This run uses the IHP SG13G2 PDK with a modified .lib file. The gates' delay, capacitance and power values were changed, so the results differ from those of the original IHP SG13G2. The other PDK files (.lef, .gds, wire RC) are unchanged.

**src/rtl/mem_iq_issue_scheduler_if.sv**
```systemverilog
// rtl/mem_iq_issue_scheduler_if.sv - LSU issue port handshake between scheduler and load/store unit
interface mem_iq_issue_scheduler_if #(
    parameter int MEM_IQ_WIDTH = 3
);
    logic                    issue_valid;
    logic [MEM_IQ_WIDTH-1:0] issue_idx;
    logic                    issue_is_store;
    logic                    issue_ready;

    modport master (
        output issue_valid,
        output issue_idx,
        output issue_is_store,
        input  issue_ready
    );

    modport slave (
        input  issue_valid,
        input  issue_idx,
        input  issue_is_store,
        output issue_ready
    );
endinterface

```
**src/rtl/mem_iq_issue_scheduler.sv**
```systemverilog
// rtl/mem_iq_issue_scheduler.sv - store-first, starvation-aware issue scheduler for the 8-entry MEM issue queue
module mem_iq_issue_scheduler #(
    parameter int MEM_IQ_NUM   = 8,
    parameter int MEM_IQ_WIDTH = 3,
    parameter int CNT_W        = 4,
    parameter int STARVE_LIMIT = 12
) (
    input  logic                       clk,
    input  logic                       rst,
    input  logic                       flush,
    input  logic [MEM_IQ_NUM-1:0]      entry_alloc,
    input  logic [MEM_IQ_NUM-1:0]      entry_ready,
    input  logic [MEM_IQ_NUM-1:0]      entry_is_store,
    input  logic                       sb_full,
    input  logic                       issue_lock,
    mem_iq_issue_scheduler_if.master   issue
);
    typedef enum logic {
        S_IDLE  = 1'b0,
        S_OFFER = 1'b1
    } state_t;

    state_t                              state_q, state_d;
    logic [MEM_IQ_WIDTH-1:0]             idx_q;
    logic                                is_store_q;
    logic [MEM_IQ_NUM-1:0][CNT_W-1:0]    wait_cnt;
    logic [MEM_IQ_NUM-1:0][CNT_W-1:0]    wait_cnt_d;

    logic                                offer_valid;
    logic                                fire;
    logic                                load_en;
    logic [MEM_IQ_NUM-1:0]               eligible;
    logic [MEM_IQ_NUM-1:0]               starving;
    logic                                sel_valid;
    logic [MEM_IQ_WIDTH-1:0]             sel_idx;
    logic                                sel_starve_hit;
    logic                                sel_store_hit;
    logic [MEM_IQ_WIDTH-1:0]             starve_idx;
    logic [MEM_IQ_WIDTH-1:0]             store_idx;
    logic [MEM_IQ_WIDTH-1:0]             load_idx;

    assign offer_valid          = (state_q == S_OFFER);
    assign fire                 = offer_valid & issue.issue_ready;
    assign issue.issue_valid    = offer_valid;
    assign issue.issue_idx      = idx_q;
    assign issue.issue_is_store = is_store_q;

    // The held offer is excluded so the entry firing this cycle is never re-picked
    // before the IQ drops its ready bit.
    always_comb begin
        for (int i = 0; i < MEM_IQ_NUM; i++) begin
            eligible[i] = entry_ready[i]
                        & ~(offer_valid && (idx_q == MEM_IQ_WIDTH'(i)))
                        & ~(entry_is_store[i] & sb_full);
            starving[i] = eligible[i] && (wait_cnt[i] == CNT_W'(STARVE_LIMIT));
        end
    end

    // Descending scan so the lowest matching index is the last one written.
    always_comb begin
        sel_starve_hit = 1'b0;
        sel_store_hit  = 1'b0;
        starve_idx     = '0;
        store_idx      = '0;
        load_idx       = '0;
        for (int i = MEM_IQ_NUM - 1; i >= 0; i--) begin
            if (starving[i]) begin
                sel_starve_hit = 1'b1;
                starve_idx     = MEM_IQ_WIDTH'(i);
            end
            if (eligible[i] && entry_is_store[i]) begin
                sel_store_hit = 1'b1;
                store_idx     = MEM_IQ_WIDTH'(i);
            end
            if (eligible[i] && !entry_is_store[i]) begin
                load_idx = MEM_IQ_WIDTH'(i);
            end
        end
        sel_valid = |eligible;
        if (sel_starve_hit) begin
            sel_idx = starve_idx;
        end else if (sel_store_hit) begin
            sel_idx = store_idx;
        end else begin
            sel_idx = load_idx;
        end
    end

    always_comb begin
        state_d = state_q;
        load_en = 1'b0;
        case (state_q)
            S_IDLE: begin
                if (sel_valid && !issue_lock) begin
                    load_en = 1'b1;
                    state_d = S_OFFER;
                end
            end
            S_OFFER: begin
                if (fire) begin
                    if (sel_valid && !issue_lock) begin
                        load_en = 1'b1;
                    end else begin
                        state_d = S_IDLE;
                    end
                end else if (is_store_q && sb_full) begin
                    // A store stuck behind a full store buffer would block every load.
                    state_d = S_IDLE;
                end
            end
            default: state_d = S_IDLE;
        endcase
    end

    always_ff @(posedge clk) begin
        if (rst || flush) begin
            state_q    <= S_IDLE;
            idx_q      <= '0;
            is_store_q <= 1'b0;
        end else begin
            state_q <= state_d;
            if (load_en) begin
                idx_q      <= sel_idx;
                is_store_q <= entry_is_store[sel_idx];
            end
        end
    end

    always_comb begin
        for (int i = 0; i < MEM_IQ_NUM; i++) begin
            wait_cnt_d[i] = wait_cnt[i];
            if (entry_alloc[i]) begin
                wait_cnt_d[i] = '0;
            end else if (load_en && (sel_idx == MEM_IQ_WIDTH'(i))) begin
                wait_cnt_d[i] = '0;
            end else if (offer_valid && (idx_q == MEM_IQ_WIDTH'(i))) begin
                wait_cnt_d[i] = wait_cnt[i];
            end else if (entry_ready[i] && (wait_cnt[i] != CNT_W'(STARVE_LIMIT))) begin
                wait_cnt_d[i] = wait_cnt[i] + CNT_W'(1);
            end
        end
    end

    always_ff @(posedge clk) begin
        if (rst || flush) begin
            wait_cnt <= '0;
        end else begin
            wait_cnt <= wait_cnt_d;
        end
    end
endmodule

```
**src/flat_wrapper.sv**
```systemverilog
// flat-port wrapper written by rule: the top's interface ports become plain ports
module mem_iq_issue_scheduler_flat 
#(
    parameter int MEM_IQ_NUM   = 8,
    parameter int MEM_IQ_WIDTH = 3,
    parameter int CNT_W        = 4,
    parameter int STARVE_LIMIT = 12
)
  (clk, rst, flush, entry_alloc, entry_ready, entry_is_store, sb_full, issue_lock, issue_issue_valid, issue_issue_idx, issue_issue_is_store, issue_issue_ready);
  mem_iq_issue_scheduler_if #(.MEM_IQ_WIDTH(MEM_IQ_WIDTH)) issue_i ();
  input  logic clk;
  input  logic rst;
  input  logic flush;
  input  logic [MEM_IQ_NUM-1:0] entry_alloc;
  input  logic [MEM_IQ_NUM-1:0] entry_ready;
  input  logic [MEM_IQ_NUM-1:0] entry_is_store;
  input  logic sb_full;
  input  logic issue_lock;
  output wire logic [$bits(issue_i.issue_valid)-1:0] issue_issue_valid;
  output wire logic [$bits(issue_i.issue_idx)-1:0] issue_issue_idx;
  output wire logic [$bits(issue_i.issue_is_store)-1:0] issue_issue_is_store;
  input wire logic [$bits(issue_i.issue_ready)-1:0] issue_issue_ready;
  assign issue_issue_valid = issue_i.issue_valid;
  assign issue_issue_idx = issue_i.issue_idx;
  assign issue_issue_is_store = issue_i.issue_is_store;
  assign issue_i.issue_ready = issue_issue_ready;
  mem_iq_issue_scheduler #(.MEM_IQ_NUM(MEM_IQ_NUM), .MEM_IQ_WIDTH(MEM_IQ_WIDTH), .CNT_W(CNT_W), .STARVE_LIMIT(STARVE_LIMIT)) u_core (.clk(clk), .rst(rst), .flush(flush), .entry_alloc(entry_alloc), .entry_ready(entry_ready), .entry_is_store(entry_is_store), .sb_full(sb_full), .issue_lock(issue_lock), .issue(issue_i));
endmodule
```
**config.mk**
```make
export PLATFORM = ihp-sg13g2
export DESIGN_NAME = mem_iq_issue_scheduler_flat
export DESIGN_NICKNAME = d
export VERILOG_FILES = /design/src/rtl/mem_iq_issue_scheduler_if.sv /design/src/rtl/mem_iq_issue_scheduler.sv /design/src/flat_wrapper.sv
export SDC_FILE = /design/constraint.sdc
export NUM_CORES = 1
export LEC_CHECK = 0
export ABC_CLOCK_PERIOD_IN_PS = 3600
export BUFFER_PORTS_ARGS = -buffer_cell sg13g2_buf_4
export CAP_MARGIN = 0
export CORE_MARGIN = 20
export CORE_UTILIZATION = 60
export CTS_CLUSTER_SIZE = 6
export DETAILED_ROUTE_END_ITERATION = 12
export GPL_ROUTABILITY_DRIVEN = 0
export LIB_FILES = /design/modified/sg13g2_stdcell_typ_1p20V_25C.lib
export PLACE_DENSITY = 0.83
export SYNTH_ARGS = -nofsm -noshare
export SYNTH_HDL_FRONTEND = slang
export SYNTH_SLANG_ARGS = --single-unit
```
**constraint.sdc**
```tcl
create_clock -name clk -period 3.6 [get_ports clk]
set_input_delay 0.54 -clock clk [delete_from_list [all_inputs] [get_ports clk]]
set_output_delay 0.54 -clock clk [all_outputs]
set_load 0.02 [all_outputs]
```
**ihp-sg13g2_excerpts/config.mk**
```make
# Excerpt of ihp-sg13g2/config.mk
# A value set with ?= is a default, which the design's own settings replace.
export DONT_USE_CELLS += \
sg13g2_lgcp_1 \
sg13g2_sighold \
sg13g2_slgcp_1 \
sg13g2_dfrbp_2
export CORE_MARGIN ?= 17.5
export PLACE_DENSITY ?= 0.65
export MIN_ROUTING_LAYER    ?= Metal2
export MAX_ROUTING_LAYER    ?= Metal5
```
**ihp-sg13g2_excerpts/tech.lef**
```lef
# Excerpt of ihp-sg13g2/lef/sg13g2_tech.lef
LAYER Metal2
  TYPE ROUTING ;
  DIRECTION VERTICAL ;
  PITCH 0.48 ;
  WIDTH 0.20 ;
END Metal2
LAYER Metal3
  TYPE ROUTING ;
  DIRECTION HORIZONTAL ;
  PITCH 0.42 ;
  WIDTH 0.20 ;
END Metal3
LAYER Metal4
  TYPE ROUTING ;
  DIRECTION VERTICAL ;
  PITCH 0.48 ;
  WIDTH 0.20 ;
END Metal4
LAYER Metal5
  TYPE ROUTING ;
  DIRECTION HORIZONTAL ;
  PITCH 0.42 ;
  WIDTH 0.20 ;
END Metal5
# Excerpt of ihp-sg13g2/lef/sg13g2_stdcell.lef
SITE CoreSite
  CLASS CORE ;
  SIZE 0.48 BY 3.78 ;
END CoreSite
```
**ihp-sg13g2_excerpts/setRC.tcl**
```tcl
# Excerpt of ihp-sg13g2/setRC.tcl
# Resistance in kohm and capacitance in pF, per um of wire. Final timing uses extracted values instead.
set_layer_rc -layer Metal2 -resistance 2.53519E-03 -capacitance 1.69121E-04
set_layer_rc -layer Metal3 -resistance 1.54329E-03 -capacitance 1.82832E-04
set_layer_rc -layer Metal4 -resistance 6.31424E-04 -capacitance 1.66454E-04
set_layer_rc -layer Metal5 -resistance 6.84051E-04 -capacitance 8.57431E-05
set_wire_rc -signal -resistance 2.07259E-03 -capacitance 1.73072E-04
set_wire_rc -clock -resistance 2.48603E-03 -capacitance 1.44812E-04
```
**ihp-sg13g2_excerpts/modified/cells.lib**
```liberty
/* modified .lib: these are not the original PDK's values */
/* Excerpt of the modified library that the flow read. Cells: for some kinds of gate, the type with
   the most total area after synthesis (run 1). It also covers part of the worst setup path after
   layout (run 1). Some of that path's arcs have their delay table, with only the index points near
   the path's slews and loads. Of an arc's conditions, only those that set its delay on the path are
   kept. Further tables are examples, with their first few index points only. Other cells,
   attributes and tables are omitted. */
/* /design/modified/sg13g2_stdcell_typ_1p20V_25C.lib (modified) */
library (sg13g2_stdcell_typ_1p20V_25C) {
  delay_model : table_lookup;
  capacitive_load_unit (1,pf);
  leakage_power_unit : "1pW";
  time_unit : "1ns";
  voltage_unit : "1V";
  nom_voltage : 1.2;
  power_lut_template (POWER_7x7ds1) {
    variable_1 : input_transition_time;
    variable_2 : total_output_net_capacitance;
  }
  lu_table_template (TIMING_DELAY_7x7ds1) {
    variable_1 : input_net_transition;
    variable_2 : total_output_net_capacitance;
  }
  power_lut_template (passive_POWER_7x1ds1) {
    variable_1 : input_transition_time;
  }
  cell (sg13g2_a21oi_1) {
    area : 9.072;
    cell_leakage_power : 127.069;
    pin (Y) {
      direction : "output";
      function : "!((A1*A2)+B1)";
      timing () {
        related_pin : "A1";
        timing_sense : negative_unate;
        timing_type : combinational;
        cell_fall (TIMING_DELAY_7x7ds1) {
          index_1 ("0.174, 0.3294, 0.6408");
          index_2 ("0.001, 0.0234, 0.039, 0.0648");
          values ( \
            "0.079917, 0.196177, 0.258919, 0.357346", \
            "0.103155, 0.250012, 0.323092, 0.43003", \
            "0.135591, 0.330334, 0.422564, 0.550782" \
          );
        }
      }
      internal_power () {
        related_pin : "B1";
        rise_power (POWER_7x7ds1) {
          index_1 ("0.0186, 0.0966");
          index_2 ("0.001, 0.0234, 0.039");
          values ( \
            "0.00240321, 0.0028827, 0.00283847", \
            "0.00233951, 0.00261601, 0.00266748" \
          );
        }
      }
    }
    pin (A1) {
      direction : "input";
      capacitance : 0.00373726;
    }
    pin (A2) {
      direction : "input";
      capacitance : 0.00378137;
    }
    pin (B1) {
      direction : "input";
      capacitance : 0.00356908;
    }
  }
  cell (sg13g2_and2_1) {
    area : 9.072;
    cell_leakage_power : 137.61;
    pin (X) {
      direction : "output";
      function : "(A*B)";
      timing () {
        related_pin : "B";
        timing_sense : positive_unate;
        timing_type : combinational;
        cell_rise (TIMING_DELAY_7x7ds1) {
          index_1 ("0.0966, 0.174, 0.3294");
          index_2 ("0.001, 0.0234");
          values ( \
            "0.110942, 0.186841", \
            "0.133917, 0.211122", \
            "0.167058, 0.247014" \
          );
        }
      }
    }
    pin (A) {
      direction : "input";
      capacitance : 0.00282224;
    }
    pin (B) {
      direction : "input";
      capacitance : 0.00281509;
    }
  }
  cell (sg13g2_buf_1) {
    area : 7.2576;
    pin (X) {
      direction : "output";
      function : "A";
      timing () {
        related_pin : "A";
        timing_sense : positive_unate;
        timing_type : combinational;
        cell_rise (TIMING_DELAY_7x7ds1) {
          index_1 ("0.0966, 0.174, 0.3294, 0.6408");
          index_2 ("0.0234, 0.039, 0.0648");
          values ( \
            "0.232796, 0.300885, 0.412916", \
            "0.266415, 0.334375, 0.446595", \
            "0.316218, 0.38405, 0.495763", \
            "0.388452, 0.455703, 0.567274" \
          );
        }
      }
    }
    pin (A) {
      direction : "input";
      capacitance : 0.00319138;
    }
  }
  cell (sg13g2_buf_4) {
    area : 14.5152;
    cell_leakage_power : 492.537;
    pin (X) {
      direction : "output";
      function : "A";
    }
    pin (A) {
      direction : "input";
      capacitance : 0.00522003;
    }
  }
  cell (sg13g2_dfrbpq_1) {
    area : 48.9888;
    cell_leakage_power : 561.568;
    pin (Q) {
      direction : "output";
      function : "IQ";
      timing () {
        related_pin : "CLK";
        timing_sense : non_unate;
        timing_type : rising_edge;
        cell_rise (TIMING_DELAY_7x7ds1) {
          index_1 ("0.0186, 0.0966, 0.174");
          index_2 ("0.001, 0.0234");
          values ( \
            "0.17038, 0.241496", \
            "0.211332, 0.283075", \
            "0.239312, 0.310923" \
          );
        }
      }
    }
    pin (CLK) {
      direction : "input";
      capacitance : 0.00373907;
      internal_power () {
        rise_power (passive_POWER_7x1ds1) {
          index_1 ("0.0186, 0.0966");
          values ( \
            "0.0114887, 0.0110869" \
          );
        }
      }
    }
    pin (D) {
      direction : "input";
      capacitance : 0.00191649;
    }
    pin (RESET_B) {
      direction : "input";
      capacitance : 0.00686699;
    }
    ff (IQ,IQN) {
      clear : "RESET_B'";
      clocked_on : "CLK";
      next_state : "D";
    }
  }
  cell (sg13g2_inv_1) {
    area : 5.4432;
    cell_leakage_power : 112.146;
    pin (Y) {
      direction : "output";
      function : "!(A)";
      timing () {
        related_pin : "A";
        timing_sense : negative_unate;
        timing_type : combinational;
        cell_rise (TIMING_DELAY_7x7ds1) {
          index_1 ("0.0186, 0.0966, 0.174");
          index_2 ("0.001, 0.0234, 0.039");
          values ( \
            "0.0191252, 0.0789541, 0.119167", \
            "0.0370451, 0.118462, 0.160278", \
            "0.0459971, 0.149758, 0.19645" \
          );
        }
      }
    }
    pin (A) {
      direction : "input";
      capacitance : 0.00338359;
    }
  }
  cell (sg13g2_mux2_1) {
    area : 18.144;
    cell_leakage_power : 305.46;
    pin (X) {
      direction : "output";
      function : "(!S*A0)+(S*A1)";
      timing () {
        related_pin : "A0";
        timing_sense : positive_unate;
        timing_type : combinational;
        cell_rise (TIMING_DELAY_7x7ds1) {
          index_1 ("0.0186, 0.0966, 0.174");
          index_2 ("0.001, 0.0234, 0.039");
          values ( \
            "0.0824283, 0.156109, 0.202423", \
            "0.119481, 0.193509, 0.239924", \
            "0.144695, 0.219655, 0.266219" \
          );
        }
      }
    }
    pin (A0) {
      direction : "input";
      capacitance : 0.00430985;
    }
    pin (A1) {
      direction : "input";
      capacitance : 0.00447115;
    }
    pin (S) {
      direction : "input";
      capacitance : 0.00782798;
    }
  }
  cell (sg13g2_nand2_1) {
    area : 7.2576;
    cell_leakage_power : 116.994;
    pin (Y) {
      direction : "output";
      function : "!(A*B)";
      timing () {
        related_pin : "B";
        timing_sense : negative_unate;
        timing_type : combinational;
        cell_fall (TIMING_DELAY_7x7ds1) {
          index_1 ("0.174, 0.3294, 0.6408");
          index_2 ("0.001, 0.0234, 0.039");
          values ( \
            "0.0747109, 0.198323, 0.266642", \
            "0.0932564, 0.250062, 0.326931", \
            "0.117892, 0.330568, 0.425256" \
          );
        }
      }
    }
    pin (A) {
      direction : "input";
      capacitance : 0.00375171;
    }
    pin (B) {
      direction : "input";
      capacitance : 0.00387156;
    }
  }
  cell (sg13g2_nor2_1) {
    area : 7.2576;
    cell_leakage_power : 126.044;
    pin (Y) {
      direction : "output";
      function : "!(A+B)";
    }
    pin (A) {
      direction : "input";
      capacitance : 0.0040441;
    }
    pin (B) {
      direction : "input";
      capacitance : 0.00388235;
    }
  }
  cell (sg13g2_nor4_1) {
    area : 10.8864;
    pin (Y) {
      direction : "output";
      function : "!(A+B+C+D)";
      timing () {
        related_pin : "B";
        timing_sense : negative_unate;
        timing_type : combinational;
        cell_rise (TIMING_DELAY_7x7ds1) {
          index_1 ("0.0966, 0.174, 0.3294, 0.6408");
          index_2 ("0.001, 0.0234");
          values ( \
            "0.174125, 0.517257", \
            "0.195578, 0.544142", \
            "0.225838, 0.595465", \
            "0.263693, 0.687022" \
          );
        }
      }
    }
    pin (A) {
      direction : "input";
      capacitance : 0.00397238;
    }
    pin (B) {
      direction : "input";
      capacitance : 0.00399399;
    }
    pin (C) {
      direction : "input";
      capacitance : 0.0039532;
    }
    pin (D) {
      direction : "input";
      capacitance : 0.00376734;
    }
  }
  cell (sg13g2_o21ai_1) {
    area : 9.072;
    cell_leakage_power : 230.485;
    pin (Y) {
      direction : "output";
      function : "!((A1+A2)*B1)";
      timing () {
        related_pin : "B1";
        timing_sense : negative_unate;
        timing_type : combinational;
        when : "(!A1 * A2)";
        cell_rise (TIMING_DELAY_7x7ds1) {
          index_1 ("0.0186, 0.0966");
          index_2 ("0.001, 0.0234, 0.039");
          values ( \
            "0.0356474, 0.141254, 0.212365", \
            "0.0679891, 0.200268, 0.272926" \
          );
        }
      }
    }
    pin (A1) {
      direction : "input";
      capacitance : 0.00475389;
    }
    pin (A2) {
      direction : "input";
      capacitance : 0.00471025;
    }
    pin (B1) {
      direction : "input";
      capacitance : 0.00452558;
    }
  }
  cell (sg13g2_or2_1) {
    area : 9.072;
    cell_leakage_power : 188.428;
    pin (X) {
      direction : "output";
      function : "(A+B)";
      timing () {
        related_pin : "A";
        timing_sense : positive_unate;
        timing_type : combinational;
        cell_rise (TIMING_DELAY_7x7ds1) {
          index_1 ("0.0186, 0.0966");
          index_2 ("0.001, 0.0234, 0.039");
          values ( \
            "0.079477, 0.172501, 0.233741", \
            "0.131878, 0.225639, 0.286955" \
          );
        }
      }
    }
    pin (A) {
      direction : "input";
      capacitance : 0.00269094;
    }
    pin (B) {
      direction : "input";
      capacitance : 0.00250386;
    }
  }
  cell (sg13g2_tiehi) {
    area : 7.2576;
    cell_leakage_power : 70.26;
    pin (L_HI) {
      direction : "output";
      function : "1";
    }
  }
  cell (sg13g2_xor2_1) {
    area : 14.5152;
    cell_leakage_power : 181.121;
    pin (X) {
      direction : "output";
      function : "(A^B)";
      timing () {
        related_pin : "A";
        timing_sense : non_unate;
        timing_type : combinational;
        cell_rise (TIMING_DELAY_7x7ds1) {
          index_1 ("0.0186, 0.0966, 0.174");
          index_2 ("0.001, 0.0234, 0.039");
          values ( \
            "0.087502, 0.284094, 0.418739", \
            "0.130136, 0.333413, 0.468496", \
            "0.156226, 0.374929, 0.511143" \
          );
        }
      }
      internal_power () {
        related_pin : "B";
        rise_power (POWER_7x7ds1) {
          index_1 ("0.0186, 0.0966, 0.174");
          index_2 ("0.001, 0.0234");
          values ( \
            "0.00779263, 0.00733346", \
            "0.00702842, 0.00696754", \
            "0.00685773, 0.00688095" \
          );
        }
      }
    }
    pin (A) {
      direction : "input";
      capacitance : 0.00810083;
    }
    pin (B) {
      direction : "input";
      capacitance : 0.00724121;
    }
  }
}
```
# results with the modified .lib
The excerpt's cells in the synthesized netlist (run 1)
instances and area
  cell                           count  area (um2)
  dfrbpq_1                       37     1,812.6
  xor2_1                         18     261.3
  a21oi_1                        26     235.9
  and2_1                         24     217.7
  o21ai_1                        22     199.6
  nand2_1                        25     181.4
  nor2_1                         25     181.4
  mux2_1                         7      127.0
  inv_1                          16     87.1
  nor4_1                         6      65.3
  buf_4                          3      43.5
  or2_1                          4      36.3
  buf_1                          2      14.5
  tiehi                          1      7.3
  types not in the excerpt (18)  132    1,438.4
  total                          348    4,909.4

Worst setup path after layout (run 1), arc by arc
With extracted wires. A load is pins plus wire; the timer also models wire resistance, so a delay can differ from the table's value at that load.

start of the path
  path type = reg-to-reg
  clock arrival at the launching flip-flop = 0.4225 ns

arc by arc
  cell      arc       transitions   wire delay to the input (ns)  input slew (ns)  fanout  load (pF)  cell delay (ns)  output arrival (ns)
  dfrbpq_1  CLK to Q  rise to rise  0.0000                        0.0839           4       0.0201     0.2656           0.6881
  buf_1     A to X    rise to rise  0.0001                        0.0970           8       0.0442     0.3232           1.0114
  nor2b_1   B_N to Y  rise to rise  0.0003                        0.2883           3       0.0202     0.3368           1.3485
  a21oi_1   A1 to Y   rise to fall  0.0002                        0.2454           7       0.0374     0.2813           1.6299
  nor4_1    B to Y    fall to rise  0.0003                        0.2345           1       0.0063     0.2924           1.9226
  a21oi_1   A1 to Y   rise to fall  0.0001                        0.2468           1       0.0071     0.1266           2.0492
  o21ai_1   A1 to Y   fall to rise  0.0001                        0.0880           8       0.0459     0.5534           2.6028
  buf_1     A to X    rise to rise  0.0002                        0.6386           5       0.0258     0.3983           3.0014
  nand2_1   B to Y    rise to fall  0.0002                        0.1812           1       0.0054     0.0999           3.1014
  o21ai_1   B1 to Y   fall to rise  0.0000                        0.0685           1       0.0044     0.0751           3.1766
  and2_1    B to X    rise to rise  0.0000                        0.1765           1       0.0054     0.1497           3.3264

end of the path
  arrival = 3.3264 ns
  required time = 3.8844 ns
  slack = 0.5580 ns

# results with the modified .lib
==> impl_metrics.csv, run 1 <==
group,metric,value,unit
floorplan,die_h,130,µm
worst_setup_path,r2r_start,"u_core.issue.issue_idx[1]$_SDFFE_PP0P_",
floorplan,rows,23,
power,power_density,172,nW/µm²
routing,drt-initial-drc-count,166,
global_routing,grt_pass1_vias,2675,
sta,timing.final.crit_share,0.845,
sta,hold-worst-slack,0.406,ns
cts,cts_hold_buffers,0,
layout,layout_commonest_cell,"buf_4",
cts,clockBufferDepth,2,
cts,postCtsSetupBuffers,0,
cts,cts.clk_slew.worst_paths,0.08,ns
layout,area_growth,18.7,%
sta,finalClockSkew,0.0121,ns
power,ir_drop,2.91,mV
routing,dr_wl_metal3,4260,µm
routing,wl_metal2,5370,µm
floorplan,initial_core_util,0.626,
global_routing,grt_start_max_net_pins,9,
yosys,synth_seq_cells,37,
sta,setup_violations,0,
cts,cts.sinks,37,
worst_setup_path,start_kind,"flop",
routing,firstDrtPassIters,4,
worst_setup_path,critPathKind,"flop to flop",
power,p_leak,0.194,µW
routing,avgRoutedWirePerCell,23.1,µm
yosys,ys.flop_type,"dfrbpq_1",
layout,fill_cells,375,
floorplan,die_x,130,µm
cts,htree_levels,3,
yosys,yosys_warnings,1,
sta,drv_slew,0,
worst_setup_path,cp_slowest_cell,"o21ai_1",
sta,tightestPinTransition,0.639,ns
layout,antenna_cells,0,
sta,fin_ws,0.558,ns
yosys,synthCells,348,
placement,place_area,5670,µm²
placement,portBuffers,34,
cts,clk_latency,0.42,ns
worst_setup_path,end_kind,"flop",
layout,fin_area,5830,µm²
placement,hpwl,8020,µm
global_routing,grt_pass1_wl,16300,µm
cts,tritoncts,"done",
cts,clock_tree.root_cell,"buf_4",
sta,relSlewSlack,0.745,
flow_run,cap_violations,0,
global_routing,grt.overflow.total,0,
layout,final_layout_size_suffix_gt1_frac,0.134,
cts,cts_buffers,9,
sta,tns,0,ns
sta,final_hold_viol_count,0,
floorplan,tap_cells,0,
yosys,ys_seq_area_frac,0.369,
floorplan,ios,35,
sta,fmax,329,MHz
layout,stdcell_count,434,
sta,rsz0062_at_grt,"false",
placement,place_ws,0.690,ns
yosys,syn_area_per_cell,14.1,µm²
worst_setup_path,critPathLaunch,"u_core.issue.issue_idx[1]$_SDFFE_PP0P_",
routing,drc,0,
sta,drv_fanout,0,
min_path,hold_class,"flop to flop",
layout,layout.nets,463,
routing,drtAntennaViolNets,0,
floorplan,core_area,7850,µm²
routing,metal4_length,381,µm
worst_setup_path,crit_chain,"buf_1, nor2b_1, a21oi_1, nor4_1, a21oi_1, o21ai_1, buf_1, nand2_1, o21ai_1, and2_1",
floorplan,dieArea,17000,µm²
routing,vias_per_cell,6.04,
placement,place_inst,422,
routing,wl,10000,µm
worst_setup_path,cp.required,3.88,ns
yosys,yosysUniqueCellTypes,32,
run_status,status,"finished clean",
global_routing,gr-usage-all-layers,0.0834,
worst_setup_path,cp.arrival,3.33,ns
routing,via_count,2622,
yosys,netlist_area,4910,µm²
layout,final_cell_mix,"43 x buf_4, 37 x dfrbpq_1, 37 x tiehi",
cts,cts_resized,0,
min_path,worstHoldStart,"u_core.issue.issue_idx[1]$_SDFFE_PP0P_",
sta,min_period,3.04,ns
worst_setup_path,path_max_fanout,8,
worst_setup_path,slowest_delay,0.55,ns
global_routing,antenna_found_initial,0,
cells by family (layout without fill, tap and decap cells):
family	after synthesis	after routing	synth area share
and+or+nand+nor	181	181	0.342
muxes	7	7	0.0259
xor gates and xnor gates	24	24	0.0710
DFF	37	37	0.369
other	1	37	0.00148
buffers and inverters	24	74	0.0351
AOI/OAI and AO/OA	74	74	0.156
synth_stat cells (6+ instances only):
cell type  number  area [µm²]
a21o_1          7        88.9
nand2b_1       16         145
a22oi_1        10         108
nand2_1        25         181
nor4_1          6        65.3
inv_1          16        87.1
a21oi_1        26         236
nand3_1        16         145
xor2_1         18         261
and2_1         24         218
o21ai_1        22         200
nand3b_1       14         178
nor3_1          9        81.6
xnor2_1         6        87.1
nand4_1        14         152
dfrbpq_1       37        1810
nor2b_1        19         172
nor2_1         25         181
mux2_1          7         127
flip-flops by register name, indices dropped and copies added (netlist names):
register,cells
u_core.issue.issue_valid,1
u_core.issue.issue_is_store,1
u_core.wait_cnt,32
u_core.issue.issue_idx,3
critical path: cells and delay by family, from the launching register on:
family | cells | cell delay (ns)
flops | 1 | 0.27
buf+inv | 2 | 0.72
simple gates | 4 | 0.88
compound gates | 4 | 1.04
layout make-up:
| type | count | area [µm²] | share of cell area |
|---|---|---|---|
| inverter | 16 | 87.1 | 0.0149 |
| timing repair buffer | 46 | 582 | 0.100 |
| multi-input combinational | 286 | 2920 | 0.501 |
| sequential | 37 | 1810 | 0.311 |
| tie | 37 | 269 | 0.0461 |
| clock buffer | 12 | 158 | 0.0271 |
worst paths after layout:
path / to / slack (ns) / depth (start not counted)
max reg2reg: u_core.issue.issue_idx[2]$_SDFFE_PP0P_ / 0.56 / 10
max: u_core.issue.issue_idx[2]$_SDFFE_PP0P_ / 0.56 / 10
min reg2reg: u_core.issue.issue_idx[1]$_SDFFE_PP0P_ / 0.41 / 2
min: u_core.issue.issue_idx[1]$_SDFFE_PP0P_ / 0.41 / 2
where the power goes:
group	switching (µW)	internal, µW	total [µW]
sequential	5.38	578	583
clock	127	135	262
combinational	82.1	73.3	155
stage by stage:
stage | total power, µW | utilization
6_report | 1000 | 0.743
5_1_grt | 1030 | 0.743
4_1_cts | 1000 | 0.743
3_5_place_dp | 748 | 0.722
3_3_place_gp | 747 | 0.722
2_1_floorplan | 699 | -
metal layers:
layer / vias to the layer above / track usage / share of wire
Metal4: 0 / 0 / 0.038
Metal3: 67 / 0.124 / 0.43
Metal5: - / 0 / 0
Metal1: 1387 / - / -
Metal2: 1168 / 0.223 / 0.54
(Power assumes the default switching activity.)
==> run 2: changes to the inputs <==
ABC_CLOCK_PERIOD_IN_PS = 2650   (was 3600)
CORE_UTILIZATION = 54   (was 60)
PLACE_DENSITY = 0.79   (was 0.83)
clock period = 2.65 ns   (was 3.6 ns; I/O delays follow)
# results with the modified .lib
==> run 2 against run 1 <==
Net effect:
- clock skew shrank 0.00084 ns
- routed wire length shrank 1.7%
- sequential cell count is the same
- hold slack lost 0.13 ns
- utilization shrank 5.0 points
- count of clock-buffer cells in the layout is the same
- clock power grew 30%
- die area grew 7.6%
- combinational power grew 39%
- sequential power grew 36%
- largest cell class unchanged
==> impl_metrics.csv, run 2 (same netlist as run 1, synthesis figures left out) <==
group,metric,value,unit
min_path,hold_class,"input pin to flop",
floorplan,ios,35,
power,ir_drop,3.07,mV
flow_run,cap_violations,0,
cts,clockBufferDepth,2,
routing,metal4_length,369,µm
run_status,status,"finished clean",
cts,tritoncts,"done",
worst_setup_path,start_kind,"flop",
cts,cts.clk_slew.worst_paths,0.08,ns
worst_setup_path,cp.required,2.93,ns
floorplan,die_x,135,µm
layout,layout_commonest_cell,"buf_4",
sta,fmax,401,MHz
sta,tightestPinTransition,0.537,ns
placement,hpwl,8030,µm
global_routing,gr-usage-all-layers,0.0755,
floorplan,core_area,8620,µm²
worst_setup_path,cp_slowest_cell,"dfrbpq_1",
worst_setup_path,crit_family,"buffers and inverters",
global_routing,grt.overflow.total,0,
sta,drv_slew,0,
layout,largest_reg_flops,32,
floorplan,dieArea,18300,µm²
cts,clock_tree.root_cell,"buf_4",
worst_setup_path,crit_chain,"buf_2, nor2_2, a21oi_1, nor4_1, a21oi_1, o21ai_1, buf_2, buf_1, nand3_1, nand3_1",
routing,drt-initial-drc-count,129,
floorplan,rows,24,
layout,antenna_cells,0,
layout,fill_cells,453,
worst_setup_path,reg2reg_slack,0.16,ns
layout,final_layout_size_suffix_gt1_frac,0.144,
layout,area_growth,21.7,%
routing,vias_per_cell,5.96,
layout,layout.nets,479,
global_routing,antenna_found_initial,0,
power,power_density,226,nW/µm²
routing,drtAntennaViolNets,0,
global_routing,grt_pass1_wl,15400,µm
worst_setup_path,slowest_delay,0.31,ns
layout,final_cell_mix,"43 x buf_4, 37 x tiehi, 36 x dfrbpq_1",
routing,avgRoutedWirePerCell,21.9,µm
worst_setup_path,worst-path-stages,10,
global_routing,grt_start_max_net_pins,9,
sta,min_period,2.49,ns
worst_setup_path,reg2regPathDepth,10,
floorplan,tap_cells,0,
worst_setup_path,crit_end,"u_core.issue.issue_is_store$_SDFFE_PP0P_",
sta,hold-worst-slack,0.279,ns
sta,timing.final.crit_share,0.940,
routing,via_count,2680,
worst_setup_path,end_kind,"flop",
floorplan,die_h,135,µm
worst_setup_path,cp.arrival,2.78,ns
routing,wl_metal2,4820,µm
global_routing,grt_pass1_vias,2670,
routing,drc,0,
cts,clk_latency,0.42,ns
placement,portBuffers,34,
cts,cts.sinks,37,
layout,regMostFlops,"u_core.wait_cnt",
cts,cts_buffers,9,
sta,final_hold_viol_count,0,
cts,htree_levels,3,
power,p_leak,0.240,µW
sta,finalClockSkew,0.0113,ns
worst_setup_path,critPathLaunch,"u_core.issue.issue_idx[0]$_SDFFE_PP0P_",
routing,wl,9840,µm
worst_setup_path,critPathKind,"flop to flop",
floorplan,initial_core_util,0.569,
worst_setup_path,cp_num_buf_inv,3,
sta,relSlewSlack,0.786,
worst_setup_path,r2r_start,"u_core.issue.issue_idx[0]$_SDFFE_PP0P_",
routing,dr_wl_metal3,4620,µm
sta,setup_violations,0,
sta,rsz0062_at_grt,"false",
worst_setup_path,path_max_fanout,7,
sta,tns,0,ns
sta,drv_fanout,0,
worst_setup_path,regToRegEndpoint,"u_core.issue.issue_is_store$_SDFFE_PP0P_",
routing,firstDrtPassIters,4,
run 2: cell count changes in the layout (fill, tap and decap cells not counted), sizes merged:
cell	change
buf	+16
run 2: final cells by class:
| class | instances | area (µm²) | area share |
|---|---|---|---|
| multi-input cells | 286 | 2940 | 0.492 |
| flip-flops and latches | 37 | 1810 | 0.304 |
| inverters | 16 | 87.1 | 0.0146 |
| repair buffers | 62 | 706 | 0.118 |
| tie cells | 37 | 269 | 0.0450 |
| clock buffers | 12 | 158 | 0.0264 |
run 2: power by group:
part,internal [µW],switching [µW]
Clock,183,158
Sequential,786,8.41
Combinational,105,111
Total,1070,277
run 2: worst min path at each step:
stage	start	end	slack (ns)	cells after the start
global placement	u_core.wait_cnt[12]$_SDFFE_PP0P_	u_core.wait_cnt[12]$_SDFFE_PP0P_	0.40	2
global route	issue_issue_ready	u_core.issue.issue_valid$_SDFF_PP0_	0.24	4
CTS	issue_issue_ready	u_core.issue.issue_valid$_SDFF_PP0_	0.26	4
detailed placement	u_core.issue.issue_is_store$_SDFFE_PP0P_	u_core.issue.issue_is_store$_SDFFE_PP0P_	0.39	2
finish	issue_issue_ready	u_core.issue.issue_valid$_SDFF_PP0_	0.28	4
floorplan	u_core.wait_cnt[12]$_SDFFE_PP0P_	u_core.wait_cnt[12]$_SDFFE_PP0P_	0.38	2
run 2: timing repair:
action	CTS	global route
resized for setup	0	4
setup buffers	0	7
endpoints found under the setup margin	0	24
hold buffers	0	0
run 2: routing by layer:
metal,GRT usage,part of all wire,up-vias
Metal4,0.00131,0.037,4
Metal2,0.180,0.49,1193
Metal1,-,-,1417
Metal5,0,0.0031,-
Metal3,0.127,0.47,66
run 2: worst min-delay path, cell delays in order:
cell and delay, ns:
buf_4 0.10, inv_1 0.05, nand3_1 0.06, a21oi_1 0.06
run 2: stage by stage:
| step | setup slack, ns | cell area, µm² | util | instances | total power (µW) |
|---|---|---|---|---|---|
| final | 0.158 | 5970 | 0.693 | 450 | 1350 |
| after global routing | 0.00301 | 5970 | 0.693 | 450 | 1400 |
| after CTS | 0.0407 | 5890 | 0.684 | 443 | 1350 |
| after detailed placement | 0.0763 | 5740 | 0.665 | 431 | 1020 |
| after global placement | 0.0930 | 5740 | 0.665 | 431 | 1020 |
| after floorplan | 0.308 | 5170 | - | 384 | 949 |
==> run 3: changes to the inputs <==
ABC_AREA = 1   (was default)
RECOVER_POWER = 50   (was default)
# results with the modified .lib
==> run 3 against run 2 <==
Net effect:
- sequential share of layout area grew 1.3 points
- register-to-register slack gained 0.25 ns
- via count shrank 5.4%
- sequential cell count is the same
- synthesized area shrank 0.92%
- global-route usage shrank 0.46 points
- utilization shrank 2.5 points
- routed wire length shrank 10%
- critical path type unchanged
- critical endpoint is now u_core.wait_cnt[30]$_SDFFE_PP0P_
==> impl_metrics.csv, run 3 <==
group,metric,value,unit
yosys,yosysUniqueCellTypes,24,
sta,finalClockSkew,0.00432,ns
worst_setup_path,cp.arrival,2.55,ns
floorplan,rows,24,
placement,hpwl,7390,µm
layout,stdcell_count,487,
layout,fin_util,0.668,
yosys,synth_comb_area_leader,"simple AND/OR/NAND/NOR gates",
power,p_leak,0.248,µW
cts,htree_levels,3,
floorplan,tap_cells,0,
routing,drt-initial-drc-count,101,
floorplan,ios,35,
cts,tritoncts,"done",
worst_setup_path,end_kind,"flop",
run_status,status,"finished clean",
cts,postCtsSetupBuffers,0,
sta,drv_fanout,0,
global_routing,grt_start_max_net_pins,9,
cts,clockBufferDepth,2,
routing,avgRoutedWirePerCell,18.1,µm
sta,min_period,2.25,ns
min_path,hold_class,"input pin to flop",
cts,clk_latency,0.41,ns
sta,fmax,445,MHz
yosys,synthXorXnorAreaFrac,0.0298,
yosys,yosys_warnings,1,
sta,hold-worst-slack,0.260,ns
layout,largest_reg_flops,32,
worst_setup_path,path_max_fanout,6,
sta,drv_slew,0,
sta,timing.final.crit_share,0.848,
layout,area_growth,17.8,%
cts,cts.clk_slew.worst_paths,0.07,ns
sta,setup_violations,0,
yosys,synth_area_leaders,"dfrbpq_1 37%, nand2_1 13%, nand3_1 9.9%, inv_1 9.5%, nand2b_1 7.1%",
yosys,ys_seq_area_frac,0.373,
worst_setup_path,cp.required,2.95,ns
global_routing,grt_pass1_wl,14300,µm
sta,tightestPinTransition,0.308,ns
layout,antenna_cells,0,
routing,firstDrtPassIters,4,
yosys,synthSimpleGateAreaFrac,0.397,
global_routing,gr-usage-all-layers,0.0709,
yosys,synthTopCellsByCount,"87 x nand2_1, 85 x inv_1, 53 x nand3_1, 38 x nand2b_1, 37 x dfrbpq_1",
layout,layout.nets,516,
routing,wl,8820,µm
routing,drtAntennaViolNets,0,
placement,portBuffers,34,
layout,layout_commonest_cell,"nand2_1",
placement,place_inst,475,
yosys,yosysTopAreaCell,"dfrbpq_1",
global_routing,grt.overflow.total,0,
cts,clock_tree.root_cell,"buf_4",
sta,final_hold_viol_count,0,
layout,regMostFlops,"u_core.wait_cnt",
routing,via_count,2535,
yosys,synth_mux_area_frac,0,
yosys,synth_seq_cells,37,
yosys,synthCells,404,
global_routing,antenna_found_initial,0,
routing,vias_per_cell,5.21,
yosys,synth_most_common_cell,"nand2_1",
power,power_density,232,nW/µm²
flow_run,cap_violations,0,
cts,cts_buffers,9,
worst_setup_path,start_kind,"flop",
yosys,syn_area_per_cell,12.0,µm²
floorplan,dieArea,18200,µm²
floorplan,core_area,8580,µm²
cts,cts_hold_buffers,0,
layout,final_cell_mix,"88 x nand2_1, 86 x inv_1, 53 x nand3_1",
yosys,ys.flop_type,"dfrbpq_1",
cts,cts.sinks,37,
sta,tns,0,ns
floorplan,die_x,135,µm
power,ir_drop,2.34,mV
cts,cts_resized,0,
yosys,netlist_area,4860,µm²
layout,final_layout_size_suffix_gt1_frac,0.170,
floorplan,initial_core_util,0.567,
floorplan,die_h,135,µm
global_routing,grt_pass1_vias,2584,
yosys,synth-compound-area-share,0.0869,
routing,drc,0,
sta,rsz0062_at_grt,"false",
sta,relSlewSlack,0.877,
worst_setup_path,critPathKind,"flop to flop",
yosys,synth_top_area_frac,0.373,
run 3: worst paths after layout:
kind / start / to / slack, ns / cells past startpoint
setup / recovery: u_core.issue.issue_idx[0]$_SDFFE_PP0P_ / u_core.wait_cnt[30]$_SDFFE_PP0P_ / 0.40 / 15
hold / removal: entry_alloc[7] / u_core.wait_cnt[31]$_SDFFE_PP0P_ / 0.26 / 4
hold reg to reg: u_core.wait_cnt[6]$_SDFFE_PP0P_ / u_core.wait_cnt[6]$_SDFFE_PP0P_ / 0.41 / 3
setup reg to reg: u_core.issue.issue_idx[0]$_SDFFE_PP0P_ / u_core.wait_cnt[30]$_SDFFE_PP0P_ / 0.40 / 15
run 3: critical path, stage by stage (launching register included):
cell and delay (ns):
dfrbpq_1 0.32, nand2_1 0.09, inv_1 0.09, a21oi_1 0.17, nand2b_1 0.10, nand2_1 0.11
nor2_1 0.12, o21ai_1 0.10, a21oi_1 0.09, nor2b_1 0.07, nor2b_1 0.16, nand2_1 0.20
o21ai_1 0.27, nor2_2 0.14, nand3_1 0.07, inv_1 0.03
run 3: where the power goes:
part / switching, µW / internal, µW
clock: 154 / 183
combinational: 112 / 89.2
sequential: 5.87 / 787
total: 271 / 1060
run 3: per-stage QoR:
| stage | cell area [µm²] | setup slack (ns) | total power, µW |
|---|---|---|---|
| 2_1_floorplan | 5130 | 0.842 | 950 |
| 4_1_cts | 5780 | 0.515 | 1340 |
| 3_5_place_dp | 5620 | 0.339 | 1010 |
| 6_report | 5730 | 0.404 | 1330 |
| 3_3_place_gp | 5620 | 0.368 | 1010 |
| 5_1_grt | 5730 | 0.185 | 1380 |
run 3: layer usage:
layer   wire (µm)  global-route usage  vias up
Metal4        299                   0        4
Metal5         12                   0        -
Metal2       4740               0.179     1079
Metal3       3770               0.112       63
Metal1          -                   -     1389
run 3: kinds of logic (layout without fill, tap and decap cells):
logic type,Yosys count,count (layout)
DFF,37,37
xor gates and xnor gates,10,10
AOI/OAI and AO/OA,38,38
buffers and inverters,95,142
other,1,37
and+or+nand+nor,223,223
run 3: area by class of cell:
cell class | count | area (µm²)
clock buffer | 12 | 158
fill | 502 | 2850
multi-input combinational | 271 | 2480
sequential | 37 | 1810
tie | 37 | 269
timing repair buffer | 36 | 472
inverter | 94 | 533
